This design was run with modified .lib files in place of the original ASAP7 PDK's. Gate delays, capacitances and power were changed (see the excerpt below), so these are not the results of the original ASAP7. The PDK's .lef, .gds and wire RC files are unchanged.

`src/rtl/vec_stream_serializer.sv`:
```
// vec_stream_serializer: drains a packed-vector FIFO read port and emits one element per valid/ready beat.
// Ports:
//   clk_in       system clock, posedge
//   rst_in       asynchronous active-low reset
//   chunk_avail  FIFO holds at least one unread chunk
//   rd_en        one-cycle FIFO read strobe
//   rd_data      chunk returned one cycle after rd_en, element 0 in the low bits
//   out_data     current element (0 when out_valid is low)
//   out_valid    out_data valid
//   out_ready    downstream accepts when high with out_valid
//   out_last     final element of a vector
//   vec_done     one-cycle pulse after the last element of a vector is accepted
//   busy         high whenever not idle
module vec_stream_serializer #(
    parameter int VecElements     = 5,
    parameter int ElementsPerRead = 5,
    parameter int NBits           = 8
) (
    input  logic                             clk_in,
    input  logic                             rst_in,
    input  logic                             chunk_avail,
    output logic                             rd_en,
    input  logic [ElementsPerRead*NBits-1:0] rd_data,
    output logic [NBits-1:0]                 out_data,
    output logic                             out_valid,
    input  logic                             out_ready,
    output logic                             out_last,
    output logic                             vec_done,
    output logic                             busy
);
    localparam int Chunks = VecElements / ElementsPerRead;
    localparam int EW     = ElementsPerRead > 1 ? $clog2(ElementsPerRead) : 1;
    localparam int CW     = Chunks > 1 ? $clog2(Chunks) : 1;
    localparam logic [EW-1:0] ELast = EW'(ElementsPerRead - 1);
    localparam logic [CW-1:0] CLast = CW'(Chunks - 1);

    typedef enum logic [1:0] {IDLE, LOAD, EMIT} state_t;

    state_t                           state;
    logic [ElementsPerRead*NBits-1:0] chunk;
    logic [EW-1:0]                    elem_idx;
    logic [CW-1:0]                    chunk_idx;
    logic                             fire;
    logic                             chunk_end;
    logic                             vec_end;

    assign fire      = out_valid & out_ready;
    assign chunk_end = elem_idx == ELast;
    assign vec_end   = chunk_end && chunk_idx == CLast;
    // Reads are issued only at the two decision points: idle, or the handshake that exhausts a chunk.
    // Gated by reset so no strobe escapes while the block is held.
    assign rd_en     = rst_in && chunk_avail && (state == IDLE || (fire && chunk_end));
    assign out_valid = state == EMIT;
    assign out_data  = out_valid ? chunk[int'(elem_idx)*NBits +: NBits] : '0;
    assign out_last  = out_valid && vec_end;
    assign busy      = state != IDLE;

    always_ff @(posedge clk_in or negedge rst_in) begin
        if (!rst_in) begin
            state     <= IDLE;
            chunk     <= '0;
            elem_idx  <= '0;
            chunk_idx <= '0;
            vec_done  <= 1'b0;
        end else begin
            vec_done <= fire && vec_end;
            case (state)
                IDLE: if (chunk_avail) state <= LOAD;
                LOAD: begin
                    chunk    <= rd_data;
                    elem_idx <= '0;
                    state    <= EMIT;
                end
                EMIT: if (fire) begin
                    elem_idx <= chunk_end ? '0 : elem_idx + 1'b1;
                    if (chunk_end) begin
                        // chunk_idx survives a trip through IDLE so a starved vector resumes in place
                        chunk_idx <= chunk_idx == CLast ? '0 : chunk_idx + 1'b1;
                        state     <= chunk_avail ? LOAD : IDLE;
                    end
                end
                default: state <= IDLE;
            endcase
        end
    end
endmodule
```
`config.mk`:
```
export PLATFORM = asap7
export DESIGN_NAME = vec_stream_serializer
export DESIGN_NICKNAME = d
export VERILOG_FILES = /design/src/rtl/vec_stream_serializer.sv
export SDC_FILE = /design/constraint.sdc
export NUM_CORES = 1
export LEC_CHECK = 0
export BUFFER_PORTS_ARGS = -buffer_cell BUFx2_ASAP7_75t_R
export CAP_MARGIN = 20
export CELL_PAD_IN_SITES_DETAIL_PLACEMENT = 1
export CELL_PAD_IN_SITES_GLOBAL_PLACEMENT = 2
export CORE_UTILIZATION = 37
export CORNER = TC
export CTS_CLUSTER_DIAMETER = 5
export DETAILED_ROUTE_END_ITERATION = 12
export PLACE_DENSITY = 0.86
export SYNTH_ARGS = -nofsm -noshare
export SYNTH_HDL_FRONTEND = slang
export SYNTH_SLANG_ARGS = --single-unit
export TC_NLDM_LIB_FILES = /design/modified/asap7sc7p5t_AO_RVT_TT_nldm_211120.lib /design/modified/asap7sc7p5t_INVBUF_RVT_TT_nldm_220122.lib /design/modified/asap7sc7p5t_OA_RVT_TT_nldm_211120.lib /design/modified/asap7sc7p5t_SIMPLE_RVT_TT_nldm_211120.lib /design/modified/asap7sc7p5t_SEQ_RVT_TT_nldm_220123.lib
```
`constraint.sdc`:
```
# times in ps, capacitances in fF
create_clock -name clk_in -period 330 [get_ports clk_in]
set_clock_uncertainty 5 [all_clocks]
set_input_delay 16.5 -clock clk_in [delete_from_list [all_inputs] [get_ports clk_in]]
set_output_delay 16.5 -clock clk_in [all_outputs]
set_load 5 [all_outputs]
```
`asap7_excerpts/config.mk`:
```
# From asap7/config.mk (excerpt)
# A value set with ?= is a default, which the design's own settings replace.
export DONT_USE_CELLS          = *x1p*_ASAP7* *xp*_ASAP7*
export DONT_USE_CELLS          += SDF* ICG*
export MIN_ROUTING_LAYER       ?= M2
export MIN_CLK_ROUTING_LAYER   ?= M4
export MAX_ROUTING_LAYER       ?= M7
```
`asap7_excerpts/tech.lef`:
```
# From asap7/lef/asap7_tech_1x_201209.lef (excerpt)
LAYER M1
  TYPE ROUTING ;
  DIRECTION VERTICAL ;
  PITCH 0.036 ;
  WIDTH 0.018 ;
END M1
LAYER M2
  TYPE ROUTING ;
  DIRECTION HORIZONTAL ;
  WIDTH 0.018 ;
  PITCH 0.045 0.036 ;
END M2
LAYER M3
  TYPE ROUTING ;
  DIRECTION VERTICAL ;
  PITCH 0.036 ;
  WIDTH 0.018 ;
END M3
LAYER M4
  TYPE ROUTING ;
  DIRECTION HORIZONTAL ;
  PITCH 0.048 ;
  WIDTH 0.024 ;
END M4
LAYER M5
  TYPE ROUTING ;
  DIRECTION VERTICAL ;
  PITCH 0.048 ;
  WIDTH 0.024 ;
END M5
LAYER M6
  TYPE ROUTING ;
  DIRECTION HORIZONTAL ;
  PITCH 0.064 ;
  WIDTH 0.032 ;
END M6
LAYER M7
  TYPE ROUTING ;
  DIRECTION VERTICAL ;
  PITCH 0.064 ;
  WIDTH 0.032 ;
  TYPE ROUTING ;
  DIRECTION VERTICAL ;
END M7
# From asap7/lef/asap7sc7p5t_28_R_1x_220121a.lef (excerpt)
SITE asap7sc7p5t
  CLASS CORE ;
  SIZE 0.054 BY 0.270 ;
END asap7sc7p5t
```
`asap7_excerpts/setRC.tcl`:
```
# From asap7/setRC.tcl (excerpt)
# kohm/um and fF/um, for estimates until the routed wires are extracted.
set_layer_rc -layer M2 -resistance 4.62311E-02 -capacitance 1.84542E-01
set_layer_rc -layer M3 -resistance 3.63251E-02 -capacitance 1.53955E-01
set_layer_rc -layer M4 -resistance 2.03083E-02 -capacitance 1.89434E-01
set_layer_rc -layer M5 -resistance 1.93005E-02 -capacitance 1.71593E-01
set_layer_rc -layer M6 -resistance 1.18619E-02 -capacitance 1.76146E-01
set_layer_rc -layer M7 -resistance 1.25311E-02 -capacitance 1.47030E-01
set_wire_rc -signal -resistance 3.23151E-02 -capacitance 1.73323E-01
set_wire_rc -clock -resistance 5.13971E-02 -capacitance 1.44549E-01
```
`asap7_excerpts/modified/cells.lib`:
```
/* modified .lib: these are not the original PDK's values */
/* Excerpt of the modified library that the flow read. Cells: for some kinds of gate, the type with
   the most total area after synthesis (run 1). Some cells of the worst setup path after synthesis
   (run 1) are included. Delay tables are given for some arcs of that path, cut to the rows and
   columns near its slews and loads. The other tables are samples, cut to their first index points.
   All files have the units and conditions of the first. Everything else is left out. */
/* /design/modified/asap7sc7p5t_AO_RVT_TT_nldm_211120.lib (modified) */
library (asap7sc7p5t_AO_RVT_TT_nldm_211120) {
  delay_model : table_lookup;
  capacitive_load_unit (1,ff);
  leakage_power_unit : "1pW";
  time_unit : "1ps";
  voltage_unit : "1V";
  nom_voltage : 0.7;
  lu_table_template (delay_template_7x7_x1) {
    variable_1 : input_net_transition;
    variable_2 : total_output_net_capacitance;
  }
  power_lut_template (power_template_7x7_x1) {
    variable_1 : input_transition_time;
    variable_2 : total_output_net_capacitance;
  }
  cell (AO21x1_ASAP7_75t_R) {
    area : 0.08748;
    leakage_power () {
      value : 180.786;
    }
    pin (Y) {
      direction : output;
      function : "(A1 * A2) + (B)";
      max_capacitance : 46.08;
      timing () {
        related_pin : "A1";
        timing_sense : positive_unate;
        timing_type : combinational;
        cell_rise (delay_template_7x7_x1) {
          index_1 ("5, 10");
          index_2 ("0.72, 1.44, 2.88");
          values ( \
            "16.9968, 20.3328, 26.3947", \
            "18.1262, 21.4606, 27.5169" \
          );
        }
      }
      internal_power () {
        related_pin : "B";
        when : "(!A1 * !A2)";
        rise_power (power_template_7x7_x1) {
          index_1 ("5, 10, 20");
          index_2 ("0.72, 1.44");
          values ( \
            "0.150597, 0.156638", \
            "0.144399, 0.150098", \
            "0.138326, 0.143129" \
          );
        }
      }
    }
    pin (A1) {
      direction : input;
      capacitance : 0.656109;
    }
    pin (A2) {
      direction : input;
      capacitance : 0.672624;
    }
    pin (B) {
      direction : input;
      capacitance : 0.67347;
    }
  }
}
/* /design/modified/asap7sc7p5t_INVBUF_RVT_TT_nldm_220122.lib (modified) */
library (asap7sc7p5t_INVBUF_RVT_TT_nldm_211120) {
  lu_table_template (delay_template_7x7_x1) {
    variable_1 : input_net_transition;
    variable_2 : total_output_net_capacitance;
  }
  cell (BUFx12f_ASAP7_75t_R) {
    area : 0.26244;
    pin (Y) {
      direction : output;
      function : "A";
      max_capacitance : 368.64;
      timing () {
        related_pin : "A";
        timing_sense : positive_unate;
        timing_type : combinational;
        cell_rise (delay_template_7x7_x1) {
          index_1 ("20, 40");
          index_2 ("5.76, 11.52");
          values ( \
            "36.1473, 40.754", \
            "44.861, 49.5873" \
          );
        }
      }
    }
    pin (A) {
      direction : input;
      capacitance : 2.4366;
    }
  }
  cell (BUFx2_ASAP7_75t_R) {
    area : 0.0729;
    leakage_power () {
      value : 283.766;
    }
    pin (Y) {
      direction : output;
      function : "A";
      max_capacitance : 92.16;
    }
    pin (A) {
      direction : input;
      capacitance : 0.55565;
    }
  }
  cell (INVx1_ASAP7_75t_R) {
    area : 0.04374;
    leakage_power () {
      value : 57.2979;
    }
    pin (Y) {
      direction : output;
      function : "!A";
      max_capacitance : 46.08;
    }
    pin (A) {
      direction : input;
      capacitance : 0.619928;
    }
  }
  cell (INVx2_ASAP7_75t_R) {
    area : 0.05832;
    pin (Y) {
      direction : output;
      function : "!A";
      max_capacitance : 92.16;
      timing () {
        related_pin : "A";
        timing_sense : negative_unate;
        timing_type : combinational;
        cell_rise (delay_template_7x7_x1) {
          index_1 ("40, 80");
          index_2 ("2.88, 5.76");
          values ( \
            "19.2802, 26.6988", \
            "26.1529, 36.5763" \
          );
        }
      }
    }
    pin (A) {
      direction : input;
      capacitance : 1.19281;
    }
  }
}
/* /design/modified/asap7sc7p5t_OA_RVT_TT_nldm_211120.lib (modified) */
library (asap7sc7p5t_OA_RVT_TT_nldm_211120) {
  lu_table_template (delay_template_7x7_x1) {
    variable_1 : input_net_transition;
    variable_2 : total_output_net_capacitance;
  }
  cell (OA211x2_ASAP7_75t_R) {
    area : 0.11664;
    pin (Y) {
      direction : output;
      function : "(A1 * B * C) + (A2 * B * C)";
      max_capacitance : 92.16;
      timing () {
        related_pin : "A2";
        timing_sense : positive_unate;
        timing_type : combinational;
        cell_rise (delay_template_7x7_x1) {
          index_1 ("5, 10, 20");
          index_2 ("1.44, 2.88, 5.76, 11.52");
          values ( \
            "27.4136, 31.8312, 39.2194, 52.269", \
            "28.8297, 33.2571, 40.6373, 53.6933", \
            "32.0899, 36.5507, 43.923, 56.9945" \
          );
        }
      }
    }
    pin (A1) {
      direction : input;
      capacitance : 0.473449;
    }
    pin (A2) {
      direction : input;
      capacitance : 0.501401;
    }
    pin (B) {
      direction : input;
      capacitance : 0.381998;
    }
    pin (C) {
      direction : input;
      capacitance : 0.39232;
    }
  }
  cell (OAI21x1_ASAP7_75t_R) {
    area : 0.11664;
    leakage_power () {
      value : 159.697;
    }
    pin (Y) {
      direction : output;
      function : "(!A1 * !A2) + (!B)";
      max_capacitance : 46.08;
    }
    pin (A1) {
      direction : input;
      capacitance : 1.07903;
    }
    pin (A2) {
      direction : input;
      capacitance : 0.923922;
    }
    pin (B) {
      direction : input;
      capacitance : 1.21317;
    }
  }
}
/* /design/modified/asap7sc7p5t_SIMPLE_RVT_TT_nldm_211120.lib (modified) */
library (asap7sc7p5t_SIMPLE_RVT_TT_nldm_211120) {
  lu_table_template (delay_template_7x7_x1) {
    variable_1 : input_net_transition;
    variable_2 : total_output_net_capacitance;
  }
  power_lut_template (power_template_7x7_x1) {
    variable_1 : input_transition_time;
    variable_2 : total_output_net_capacitance;
  }
  cell (AND2x4_ASAP7_75t_R) {
    area : 0.1458;
    pin (Y) {
      direction : output;
      function : "(A * B)";
      max_capacitance : 184.32;
      timing () {
        related_pin : "B";
        timing_sense : positive_unate;
        timing_type : combinational;
        cell_rise (delay_template_7x7_x1) {
          index_1 ("20, 40, 80");
          index_2 ("2.88, 5.76");
          values ( \
            "37.6371, 43.3866", \
            "45.5189, 51.4123", \
            "55.9877, 61.9394" \
          );
        }
      }
    }
    pin (A) {
      direction : input;
      capacitance : 1.04328;
    }
    pin (B) {
      direction : input;
      capacitance : 1.00615;
    }
  }
  cell (AND3x1_ASAP7_75t_R) {
    area : 0.08748;
    leakage_power () {
      value : 205.55;
    }
    pin (Y) {
      direction : output;
      function : "(A * B * C)";
      max_capacitance : 46.08;
    }
    pin (A) {
      direction : input;
      capacitance : 0.60155;
    }
    pin (B) {
      direction : input;
      capacitance : 0.564075;
    }
    pin (C) {
      direction : input;
      capacitance : 0.563336;
    }
  }
  cell (AND5x2_ASAP7_75t_R) {
    area : 0.2916;
    pin (Y) {
      direction : output;
      function : "(A * B * C * D * E)";
      max_capacitance : 368.64;
      timing () {
        related_pin : "B";
        timing_sense : positive_unate;
        timing_type : combinational;
        cell_rise (delay_template_7x7_x1) {
          index_1 ("20, 40");
          index_2 ("5.76, 11.52, 23.04");
          values ( \
            "78.0921, 99.2241, 137.484", \
            "85.4287, 106.65, 144.925" \
          );
        }
      }
    }
    pin (A) {
      direction : input;
      capacitance : 1.01736;
    }
    pin (B) {
      direction : input;
      capacitance : 0.96795;
    }
    pin (C) {
      direction : input;
      capacitance : 0.997374;
    }
    pin (D) {
      direction : input;
      capacitance : 0.96657;
    }
    pin (E) {
      direction : input;
      capacitance : 0.953633;
    }
  }
  cell (NAND2x1_ASAP7_75t_R) {
    area : 0.08748;
    leakage_power () {
      value : 203.455;
    }
    pin (Y) {
      direction : output;
      function : "(!A) + (!B)";
      max_capacitance : 46.08;
      timing () {
        related_pin : "A";
        timing_sense : negative_unate;
        timing_type : combinational;
        cell_rise (delay_template_7x7_x1) {
          index_1 ("5, 10, 20");
          index_2 ("0.72, 1.44");
          values ( \
            "16.6034, 21.3461", \
            "19.348, 24.2464", \
            "25.2011, 30.0072" \
          );
        }
      }
    }
    pin (A) {
      direction : input;
      capacitance : 0.851557;
    }
    pin (B) {
      direction : input;
      capacitance : 0.851685;
    }
  }
  cell (NOR2x1_ASAP7_75t_R) {
    area : 0.08748;
    leakage_power () {
      value : 186.283;
    }
    pin (Y) {
      direction : output;
      function : "(!A * !B)";
      max_capacitance : 46.08;
      timing () {
        related_pin : "A";
        timing_sense : negative_unate;
        timing_type : combinational;
        cell_rise (delay_template_7x7_x1) {
          index_1 ("5, 10, 20");
          index_2 ("0.72, 1.44, 2.88");
          values ( \
            "11.3003, 14.7164, 21.4461", \
            "13.1311, 16.5741, 23.3388", \
            "16.0377, 19.869, 26.6699" \
          );
        }
      }
      internal_power () {
        related_pin : "B";
        rise_power (power_template_7x7_x1) {
          index_1 ("5, 10");
          index_2 ("0.72, 1.44");
          values ( \
            "0.266855, 0.272085", \
            "0.258394, 0.266442" \
          );
        }
      }
    }
    pin (A) {
      direction : input;
      capacitance : 1.0314;
    }
    pin (B) {
      direction : input;
      capacitance : 1.0477;
    }
  }
  cell (OR2x2_ASAP7_75t_R) {
    area : 0.08748;
    leakage_power () {
      value : 172.714;
    }
    pin (Y) {
      direction : output;
      function : "(A) + (B)";
      max_capacitance : 92.16;
      timing () {
        related_pin : "A";
        timing_sense : positive_unate;
        timing_type : combinational;
        cell_rise (delay_template_7x7_x1) {
          index_1 ("5, 10, 20");
          index_2 ("1.44, 2.88");
          values ( \
            "32.7077, 38.6717", \
            "35.8264, 41.8185", \
            "41.7792, 47.694" \
          );
        }
      }
    }
    pin (A) {
      direction : input;
      capacitance : 0.633396;
    }
    pin (B) {
      direction : input;
      capacitance : 0.650955;
    }
  }
  cell (TIEHIx1_ASAP7_75t_R) {
    area : 0.04374;
    leakage_power () {
      value : 1.00836;
    }
    pin (H) {
      direction : output;
      function : "1";
    }
  }
}
/* /design/modified/asap7sc7p5t_SEQ_RVT_TT_nldm_220123.lib (modified) */
library (asap7sc7p5t_SEQ_RVT_TT_nldm_220123) {
  lu_table_template (delay_template_7x7) {
    variable_1 : input_net_transition;
    variable_2 : total_output_net_capacitance;
  }
  power_lut_template (passive_power_template_7x1) {
    variable_1 : input_transition_time;
  }
  cell (DFFASRHQNx1_ASAP7_75t_R) {
    area : 0.37908;
    leakage_power () {
      value : 418.405;
    }
    pin (QN) {
      direction : output;
      function : "IQN";
      max_capacitance : 46.08;
      timing () {
        related_pin : "CLK";
        timing_sense : non_unate;
        timing_type : rising_edge;
        cell_fall (delay_template_7x7) {
          index_1 ("5, 10");
          index_2 ("2.88, 5.76, 11.52");
          values ( \
            "71.9212, 86.2905, 109.418", \
            "73.7716, 88.1407, 111.274" \
          );
        }
      }
    }
    pin (CLK) {
      direction : input;
      capacitance : 0.462899;
      internal_power () {
        when : "(!D * !RESETN * !SETN * !QN)";
        rise_power (passive_power_template_7x1) {
          index_1 ("5, 10");
          values ( \
            "0.38984, 0.385598" \
          );
        }
      }
    }
    pin (D) {
      direction : input;
      capacitance : 0.561679;
    }
    pin (RESETN) {
      direction : input;
      capacitance : 0.73979;
    }
    pin (SETN) {
      direction : input;
      capacitance : 1.07945;
    }
    ff (IQN,IQNN) {
      clear : "!SETN";
      clocked_on : "CLK";
      next_state : "!D";
      preset : "!RESETN";
    }
  }
}
```
The following results are with the modified .lib, not the original.
Cells and area after synthesis (run 1), for the excerpt's cell types
Cells by type
  DFFASRHQNx1: number 46, total area 17.438 um^2
  AO21x1: number 45, total area 3.937 um^2
  NOR2x1: number 42, total area 3.674 um^2
  OAI21x1: number 16, total area 1.866 um^2
  OR2x2: number 17, total area 1.487 um^2
  BUFx2: number 11, total area 0.802 um^2
  INVx1: number 14, total area 0.612 um^2
  AND3x1: number 4, total area 0.350 um^2
  AND2x4: number 2, total area 0.292 um^2
  AND5x2: number 1, total area 0.292 um^2
  BUFx12f: number 1, total area 0.262 um^2
  OA211x2: number 2, total area 0.233 um^2
  NAND2x1: number 1, total area 0.087 um^2
  INVx2: number 1, total area 0.058 um^2
  TIEHIx1: number 1, total area 0.044 um^2
  other types (8): number 18, total area 2.479 um^2
  total: number 222, total area 33.913 um^2

Cell delays on the worst setup path before layout (run 1)
No wires, ideal clock.
Start of the path
  path type: register to output
  clock arrival at the launching flip-flop: 0.0 ps
Arcs
  DFFASRHQNx1: pins CLK->QN, edges rise->fall, slew at the input 0.0 ps, output load 5.00 fF, cell delay 80.6 ps, arrival at the output 80.6 ps
  INVx2: pins A->Y, edges fall->rise, slew at the input 55.2 ps, output load 4.33 fF, cell delay 26.2 ps, arrival at the output 106.8 ps
  AND5x2: pins B->Y, edges rise->rise, slew at the input 30.6 ps, output load 2.44 fF, cell delay 69.8 ps, arrival at the output 176.6 ps
  BUFx12f: pins A->Y, edges rise->rise, slew at the input 34.6 ps, output load 10.86 fF, cell delay 46.7 ps, arrival at the output 223.3 ps
  AND2x4: pins B->Y, edges rise->rise, slew at the input 25.4 ps, output load 1.63 fF, cell delay 37.2 ps, arrival at the output 260.5 ps
  OA211x2: pins A2->Y, edges rise->rise, slew at the input 15.0 ps, output load 5.00 fF, cell delay 40.3 ps, arrival at the output 300.8 ps
End of the path
  data arrival time: 300.8 ps
  required time: 308.5 ps
  slack: 7.7 ps

The following results are with the modified .lib, not the original.
==> reports/summary.txt, run 1 <==
Sequential area share after synthesis: 51.4%
Placement row count: 35
Compound-cell area share of the yosys netlist: 23.3%
Final antenna-violating net count: 0
RR Startpoint: state[0]
Tot Pwr: 1.23 mW
Rel. slew slack: 56.6%
Crit Reg-Reg Endpoint: chunk[33]
Sw frac: 33.1%
Port Buffers: 56
Fillers: 718
R2R cell count: 6
Sink Count: 46
Final Routed Wirelength: 1010 um
H-tree depth: 2
First-pass iteration count of the detailed router: 3
Worst-margin pin slew: 139 ps
Final Setup Violations: 53
Clk Latency, worst-skew pair: 107 ps
Internal power: 0.825 mW
Routed len/inst: 1.85 um
Core ar.: 89.8 sq um
Sequential Area: 17.4 sq um
Hold Path Sink: chunk[37]
Layout cell share with drive strength beyond 1: 59.5%
Slew Limit Fails: 0
Die height: 11.6 um
First-pass GRT wire length: 1580 um
Overall Global Routing Usage: 9.23%
Min-delay src: rd_data[37]
Via count: 3152
Adder-cell area share of the yosys netlist: 0%
Initial core utilization: 37.8%
Clk buf depth: 2
Detailed-route DRC error count: 0
Largest family of logic cells by synthesized area: compound AO/OA/AOI/OAI gates
HPWL Detailed: 563 um
Setup crit end kind: primary output
Congestion Overflow GR: 0
WL M2: 344 um
Crit Path Class: reg2out
Pwr dens: 21300 mW/mm^2
Vias per std cell: 5.76
Combinational Power Share: 55.6%
Asr flop ratio synth: 100%
Class of the tightest hold or removal check: in2reg
Clock power share: 6.6%
Fin Hold WS: 6.95 ps
Die W: 11.6 um
Top_reg_cell synth: DFFASRHQNx1
Psw: 0.408 mW
VDD IR max: 6.77 mV
Post-synthesis simple-gate area fraction: 19.6%
CTS tree: done
CTS root buf: BUFx2
Area of the multi-input gates: 16.1 sq um
Wire length on M3: 564 um
Final WS setup: -106 ps
M4 WL: 67 um
CP required: 309 ps
Yosys cell types: 23
Synth Warn #: 1
Antenna fix cells: 0
GP Congestion: 0.527
Part of the power in registers: 37.8%
Static Leak: 88.8 nW
Detailed router's first-iteration violation count: 116
Status: finished, violations left
Crit path launch type: flip-flop
Nets: 520
Syn avg cell area: 0.153 sq um
Part of the cycle the worst path needs: 132%
R2r setup slk: -35 ps
CP arrival: 415 ps
Post-synthesis xor/xnor area fraction: 0%
Final min period: 436 ps
RSZ-0062 raised after global routing: true
Synthesized flop and latch total: 46
Syn-to-layout area delta: 70.6%
Worst-path clk slew: 74 ps
Failing checks: setup timing
Min-Delay Path Depth: 4
Cell Area, Synth: 33.9 sq um
CP Max Fanout: 8
Total CTS buffers: 5
Max Fclk: 2290 MHz
Max-cap violation count: 0
Die ar.: 134 sq um
Largest net degree at the start of global routing: 47
Hold Violations, Final: 0
Syn Inst Count: 222
Vias in the first global route: 3212
IO Pins: 57
[flip-flops by register name (all words and copies together) (netlist names)]
signal and cells:
chunk 40, elem_idx 3, state 2, vec_done 1
[per-layer routing]
layer | vias to the layer above | part of all wire, % | GRT usage, %
M4 | 42 | 6.6 | 2.17
M1 | 1216 | - | -
M5 | 0 | 3.6 | 2.71
M7 | - | 0 | 0
M3 | 145 | 56 | 21.3
M2 | 1749 | 34 | 18.4
M6 | 0 | 0 | 0
[metrics by stage]
stage	util, %	cells	setup slack, ps	instance area, sq um	TNS [ps]
after floorplan	-	267	7.66	35.9	0
after global placement	47.7	399	-3.18	42.8	-18.3
after detailed placement	47.7	399	-2.56	42.8	-12.2
after CTS	61.6	523	-110	55.3	-1945
after global routing	64.4	547	-119	57.9	-2310
final	64.4	547	-106	57.9	-1910
[cells by family (layout without fill, tap and decap cells)]
family / after synthesis / after routing
buffers and inverters: 28 / 237
other: 1 / 46
and+or+nand+nor: 72 / 73
DFF: 46 / 46
AOI/OAI and AO/OA: 75 / 75
[critical path: stages, from the launching register on]
cell and delay, ps:
DFFASRHQNx1 95, AND5x2 75, BUFx6f 49, AO222x2 48, BUFx6f 39
[Yosys cell counts, drive strengths merged, types with 4 or more instances]
library cell,instances,area share [%]
BUF,13,3.6
AND3,4,1.0
AO222,8,4.1
NOR2,42,11
OR2,17,4.4
AND2,4,1.4
AO21,45,12
OAI21,16,5.5
INV,15,2.0
DFFASRHQN,46,51
[timing repair]
action | CTS | global route
pin swaps | 21 | 8
setup buffers | 6 | 3
cloned | 9 | 0
hold buffers | 101 | 24
setup endpoints to repair | 49 | 54
endpoints found under the hold margin | 92 | 24
gates resized for setup | 87 | 19
[layout make-up]
class                           count  share of cell area [%]
Clock inverter                      1                   0.126
Sequential cell                    46                    30.1
Multi-Input combinational cell    148                    27.8
Inverter                           15                    1.21
Tap cell                           70                    3.53
Tie cell                           46                    3.48
Timing Repair Buffer              214                    32.9
Clock buffer                        7                   0.882
[power groups by stage]
stage,Clock (mW),Sequential [mW],Combinational (mW)
3_5_place_dp,0,0.460,0.499
5_1_grt,0.0862,0.471,0.709
6_report,0.0818,0.466,0.685
3_3_place_gp,0,0.460,0.495
2_1_floorplan,0,0.452,0.401
4_1_cts,0.0825,0.458,0.656
[worst max path at each step]
| stage | startpoint | endpoint | slack, ps | cells after the start |
|---|---|---|---|---|
| detailed placement | elem_idx[0] | out_data[2] | -3 | 5 |
| floorplan | state[1] | rd_en | 8 | 5 |
| finish | elem_idx[1] | out_data[6] | -106 | 4 |
| global placement | state[0] | out_data[2] | -3 | 4 |
| global route | elem_idx[1] | out_data[2] | -119 | 4 |
| CTS | elem_idx[1] | out_data[2] | -110 | 4 |
[placed cells by master, fill, tap and decap left out, drive strengths merged]
cell	count
OA21	2
OAI21	16
AND5	1
BUF	221
INV	16
AND4	2
DFFASRHQN	46
TIEHI	46
AND2	4
NAND2	1
AO222	8
OA211	2
OR2	17
OR3	1
NOR2	43
AO221	1
AO32	1
AO21	45
AND3	4
No activity file was read; power rests on OpenSTA's default activity.
==> inputs of run 2 (changes only) <==
- RECOVER_POWER: default -> 50
The following results are with the modified .lib, not the original.
==> run 2 against run 1 <==
Worst hold slack improved by 0.32 ps. The flow finishes with violations (slew limit, setup timing). Largest power group unchanged. Non-clock buffer count stayed put. Cell area is 0.15% lower. Utilization down 0.097 points. Die area stayed put.
==> reports/summary.txt, run 2 (synthesized netlist as in run 1, its figures left out) <==
Routed len/inst: 1.85 um
WL M2: 349 um
Max Fclk: 2290 MHz
Final min period: 437 ps
Post-route insts no fill: 547
Clk Latency, worst-skew pair: 107 ps
Largest register by flop count: chunk
Status: finished, violations left
Pwr dens: 21300 mW/mm^2
Congestion Overflow GR: 0
Setup crit end kind: primary output
CP arrival: 415 ps
CTS tree: done
CP endpoint: out_data[6]
Static Leak: 88.4 nW
CP required: 309 ps
Final Setup Violations: 53
Max-cap violation count: 0
Die ar.: 134 sq um
Part of the cycle the worst path needs: 132%
Final Util: 64.3%
Most common cell after layout, fill and taps aside: BUFx2
Antenna fix cells: 0
R2r setup slk: -36 ps
Die height: 11.6 um
Most frequent cells in the layout: 177 x BUFx2, 46 x DFFASRHQNx1, 46 x TIEHIx1
Worst-path clk slew: 74 ps
Failing checks: slew limit, setup timing
Post-route cell area: 57.8 sq um
Final antenna-violating net count: 0
Class of the tightest hold or removal check: in2reg
Post-placement cell count: 399
M4 WL: 62 um
Nets: 520
RR Startpoint: state[0]
Total CTS buffers: 5
Crit Path Class: reg2out
Tot Pwr: 1.23 mW
VDD IR max: 6.77 mV
HPWL Detailed: 563 um
CP Max Fanout: 8
Vias in the first global route: 3212
IO Pins: 57
Via count: 3154
Wire length on M3: 563 um
Slew Limit Fails: 47
First-pass iteration count of the detailed router: 2
GP Congestion: 0.527
Vias per std cell: 5.77
Worst slack, placed: -2.56 ps
Final WS setup: -107 ps
Worst-margin pin slew: 367 ps
Overall Global Routing Usage: 9.23%
Post-Route Setup TNS: -1910 ps
CTS root buf: BUFx2
RSZ-0062 raised after global routing: true
Crit path launch type: flip-flop
Detailed-route DRC error count: 0
Port Buffers: 56
R2R cell count: 6
Largest net degree at the start of global routing: 47
Sink Count: 46
Crit Reg-Reg Endpoint: chunk[33]
Final Routed Wirelength: 1010 um
Rel. slew slack: -14.7%
Hold Violations, Final: 0
Post-DP Area: 42.8 sq um
Largest register FFs: 40
H-tree depth: 2
Setup crit start: elem_idx[1]
Initial core utilization: 37.8%
Placement row count: 35
Layout cell share with drive strength beyond 1: 59.5%
Clk buf depth: 2
Fin Hold WS: 7.27 ps
Syn-to-layout area delta: 70.3%
Detailed router's first-iteration violation count: 112
First-pass GRT wire length: 1580 um
Die W: 11.6 um
Fillers: 714
Core ar.: 89.8 sq um
Largest registers: chunk: 40 flops, elem_idx: 3 flops, state: 2 flops
==> run 2: cell count changes in the layout (fill, tap and decap cells not counted) <==
| cell | delta |
|---|---|
| BUFx2 | +2 |
| BUFx3 | -1 |
| BUFx6f | -1 |
==> run 2: what timing repair did <==
action | 4_1_cts | 5_1_grt
resized for setup | 87 | 19
hold buffers | 101 | 24
hold endpoints to repair | 92 | 24
setup endpoints to repair | 49 | 54
gates cloned | 9 | 0
setup buffers | 6 | 3
pin swaps | 21 | 8
==> run 2: metal layers <==
| metal | GRT usage, % | part of all wire (%) | vias to the layer above |
|---|---|---|---|
| M2 | 18.4 | 34 | 1751 |
| M6 | 0 | 0 | 0 |
| M1 | - | - | 1216 |
| M3 | 21.3 | 56 | 147 |
| M7 | 0 | 0 | - |
| M5 | 2.71 | 3.7 | 0 |
| M4 | 2.17 | 6.1 | 40 |
==> run 2: cell type report <==
cell class | count | area, sq um | area share (%)
Clock buffer | 7 | 0.510 | 0.883
Clock inverter | 1 | 0.0729 | 0.126
Inverter | 15 | 0.700 | 1.21
Multi-Input combinational cell | 148 | 16.1 | 27.8
Sequential cell | 46 | 17.4 | 30.2
Tap cell | 70 | 2.04 | 3.53
Tie cell | 46 | 2.01 | 3.48
Timing Repair Buffer | 214 | 18.9 | 32.8
==> run 2: how the worst min path moves through the flow <==
| stage | endpoint | startpoint | cells past startpoint | slack, ps |
|---|---|---|---|---|
| after floorplan | chunk[0] | rst_in | 0 | -11 |
| after global placement | state[0] | chunk_avail | 2 | 48 |
| after detailed placement | state[0] | chunk_avail | 2 | 49 |
| after CTS | chunk[38] | rd_data[38] | 4 | -14 |
| after global routing | chunk[37] | rd_data[37] | 4 | 4 |
| final | chunk[37] | rd_data[37] | 4 | 7 |
==> run 2: where the power goes <==
group          leakage [nW]  switching, mW  internal, mW  total (mW)
Sequential             11.2         0.0823         0.384       0.467
Clock                  1.08         0.0539        0.0278      0.0818
Combinational          76.2          0.272         0.413       0.685
Total                  88.4          0.408         0.825        1.23
==> run 2: worst max-delay path, stage by stage, from the launching register on <==
cell         delay [ps]
DFFASRHQNx1          95
AND5x2               75
BUFx6f               49
AO222x2              48
BUFx6f               39
==> inputs of run 3 (changes only) <==
- PLACE_DENSITY: 0.86 -> 0.88
- REMOVE_ABC_BUFFERS: default -> 1
The following results are with the modified .lib, not the original.
==> run 3 against run 2 <==
Cell count rose by 0.91%. The flow still finishes with violations (slew limit, setup timing). Sequential share of layout area down 0.14 points. Critical path depth unchanged. Clock power grew 34%. Combinational power rose by 2.9%. Global-route usage about the same. Sequential power is essentially flat. First-iteration DRC count increased by 1.8%. Worst hold slack improved by 0.25 ps. Highest routed layer unchanged. Flip-flop and latch count unchanged. Via count increased by 13%.
==> reports/summary.txt, run 3 (synthesized netlist as in run 1, its figures left out) <==
Congestion Overflow GR: 0
Vias in the first global route: 3193
Overall Global Routing Usage: 9.23%
Worst-path clk slew: 83 ps
Sequential Area: 17.4 sq um
Crit path launch type: flip-flop
VDD IR max: 5.45 mV
CP required: 309 ps
Wire length on M3: 727 um
Post-DP Area: 43.2 sq um
Setup crit end kind: primary output
Pwr dens: 22100 mW/mm^2
Fillers: 715
Die height: 11.6 um
Detailed router's first-iteration violation count: 114
Status: finished, violations left
Largest register FFs: 40
Port Buffers: 56
Sink Count: 46
Die ar.: 134 sq um
Detailed-route DRC error count: 0
Routed len/inst: 2.44 um
CP arrival: 442 ps
Max Fclk: 2160 MHz
Most common cell after layout, fill and taps aside: BUFx2
Die W: 11.6 um
Part of the cycle the worst path needs: 141%
Clk buf depth: 2
Vias per std cell: 6.46
Min-Delay Path Depth: 4
Area of the multi-input gates: 15.9 sq um
Largest register by flop count: chunk
H-tree depth: 2
Slew Limit Fails: 47
Final Util: 64.6%
Final Setup Violations: 56
First-pass iteration count of the detailed router: 3
Core ar.: 89.8 sq um
Max-cap violation count: 0
Via count: 3565
RSZ-0062 raised after global routing: true
M4 WL: 136 um
Hold Violations, Final: 0
Layout cell share with drive strength beyond 1: 58.5%
IO Pins: 57
Most frequent cells in the layout: 178 x BUFx2, 46 x DFFASRHQNx1, 46 x TIEHIx1
Final WS setup: -134 ps
CTS root buf: BUFx2
Nets: 525
HPWL Detailed: 518 um
GP Congestion: 0.534
Final antenna-violating net count: 0
Crit Path Class: reg2out
Class of the tightest hold or removal check: in2reg
Total CTS buffers: 5
CTS tree: done
Post-route cell area: 58.0 sq um
Largest net degree at the start of global routing: 47
Worst-margin pin slew: 370 ps
Initial core utilization: 37.8%
Final min period: 464 ps
Rel. slew slack: -15.7%
Largest registers: chunk: 40 flops, elem_idx: 3 flops, state: 2 flops
Antenna fix cells: 0
Final Routed Wirelength: 1350 um
Static Leak: 89.1 nW
First-pass GRT wire length: 1570 um
WL M2: 450 um
Clk Latency, worst-skew pair: 110 ps
Syn-to-layout area delta: 71.1%
Placement row count: 35
Top sig layer: M5
Failing checks: slew limit, setup timing
CP Max Fanout: 6
R2R cell count: 8
==> run 3: through the flow <==
stage / setup TNS, ps / hold slack [ps] / setup WS [ps] / std cells / power (mW)
floorplan: -9189 / -11.1 / -227 / 254 / 0.852
global placement: -32.3 / 49.0 / -5.15 / 401 / 0.957
detailed placement: -62.2 / 49.5 / -8.45 / 401 / 0.962
CTS: -1273 / -14.1 / -122 / 514 / 1.14
global route: -3795 / 5.70 / -142 / 552 / 1.31
finish: -3325 / 7.52 / -134 / 552 / 1.28
==> run 3: metal layers <==
| metal | vias up | GRT usage (%) |
|---|---|---|
| M1 | 1227 | - |
| M2 | 1988 | 18.7 |
| M3 | 305 | 21.3 |
| M4 | 45 | 2.47 |
| M5 | 0 | 2.16 |
| M6 | 0 | 0 |
| M7 | - | 0 |
==> run 3: timing repair <==
action,in CTS,in global routing
endpoints found under the hold margin,92,25
resized for setup,41,48
hold buffers,101,25
pin swaps,6,21
gates cloned,3,9
setup buffers,2,4
setup endpoints to repair,51,43
==> run 3: path summary, 6_finish.rpt <==
kind / start / endpoint / slack [ps]
worst min register to register: chunk[37] / chunk[37] / 71
worst max-delay path: elem_idx[0] / out_data[3] / -134
worst min-delay path: out_ready / elem_idx[0] / 8
min in group asynchronous: rst_in / chunk[7] / 95
max in group asynchronous: rst_in / chunk[6] / 157
worst max register to register: state[0] / chunk[3] / -65
==> run 3: worst max-delay path, stage by stage (launching register included) <==
cell         delay (ps)
DFFASRHQNx1         115
AND5x2               77
BUFx6f               49
AO222x2              47
BUFx6f               40
==> run 3: cell type report <==
class                      count  share of cell area, %
clock inverter                 1                  0.126
timing repair buffer         218                   33.0
clock buffer                   7                   1.33
multi-input combinational    149                   27.3
inverter                      15                   1.18
tie                           46                   3.47
tap                           70                   3.52
sequential                    46                   30.1
==> run 3: power breakdown <==
| group | switching, mW | total [mW] | internal, mW |
|---|---|---|---|
| clock | 0.0581 | 0.110 | 0.0517 |
| sequential | 0.0836 | 0.468 | 0.384 |
| combinational | 0.294 | 0.705 | 0.411 |
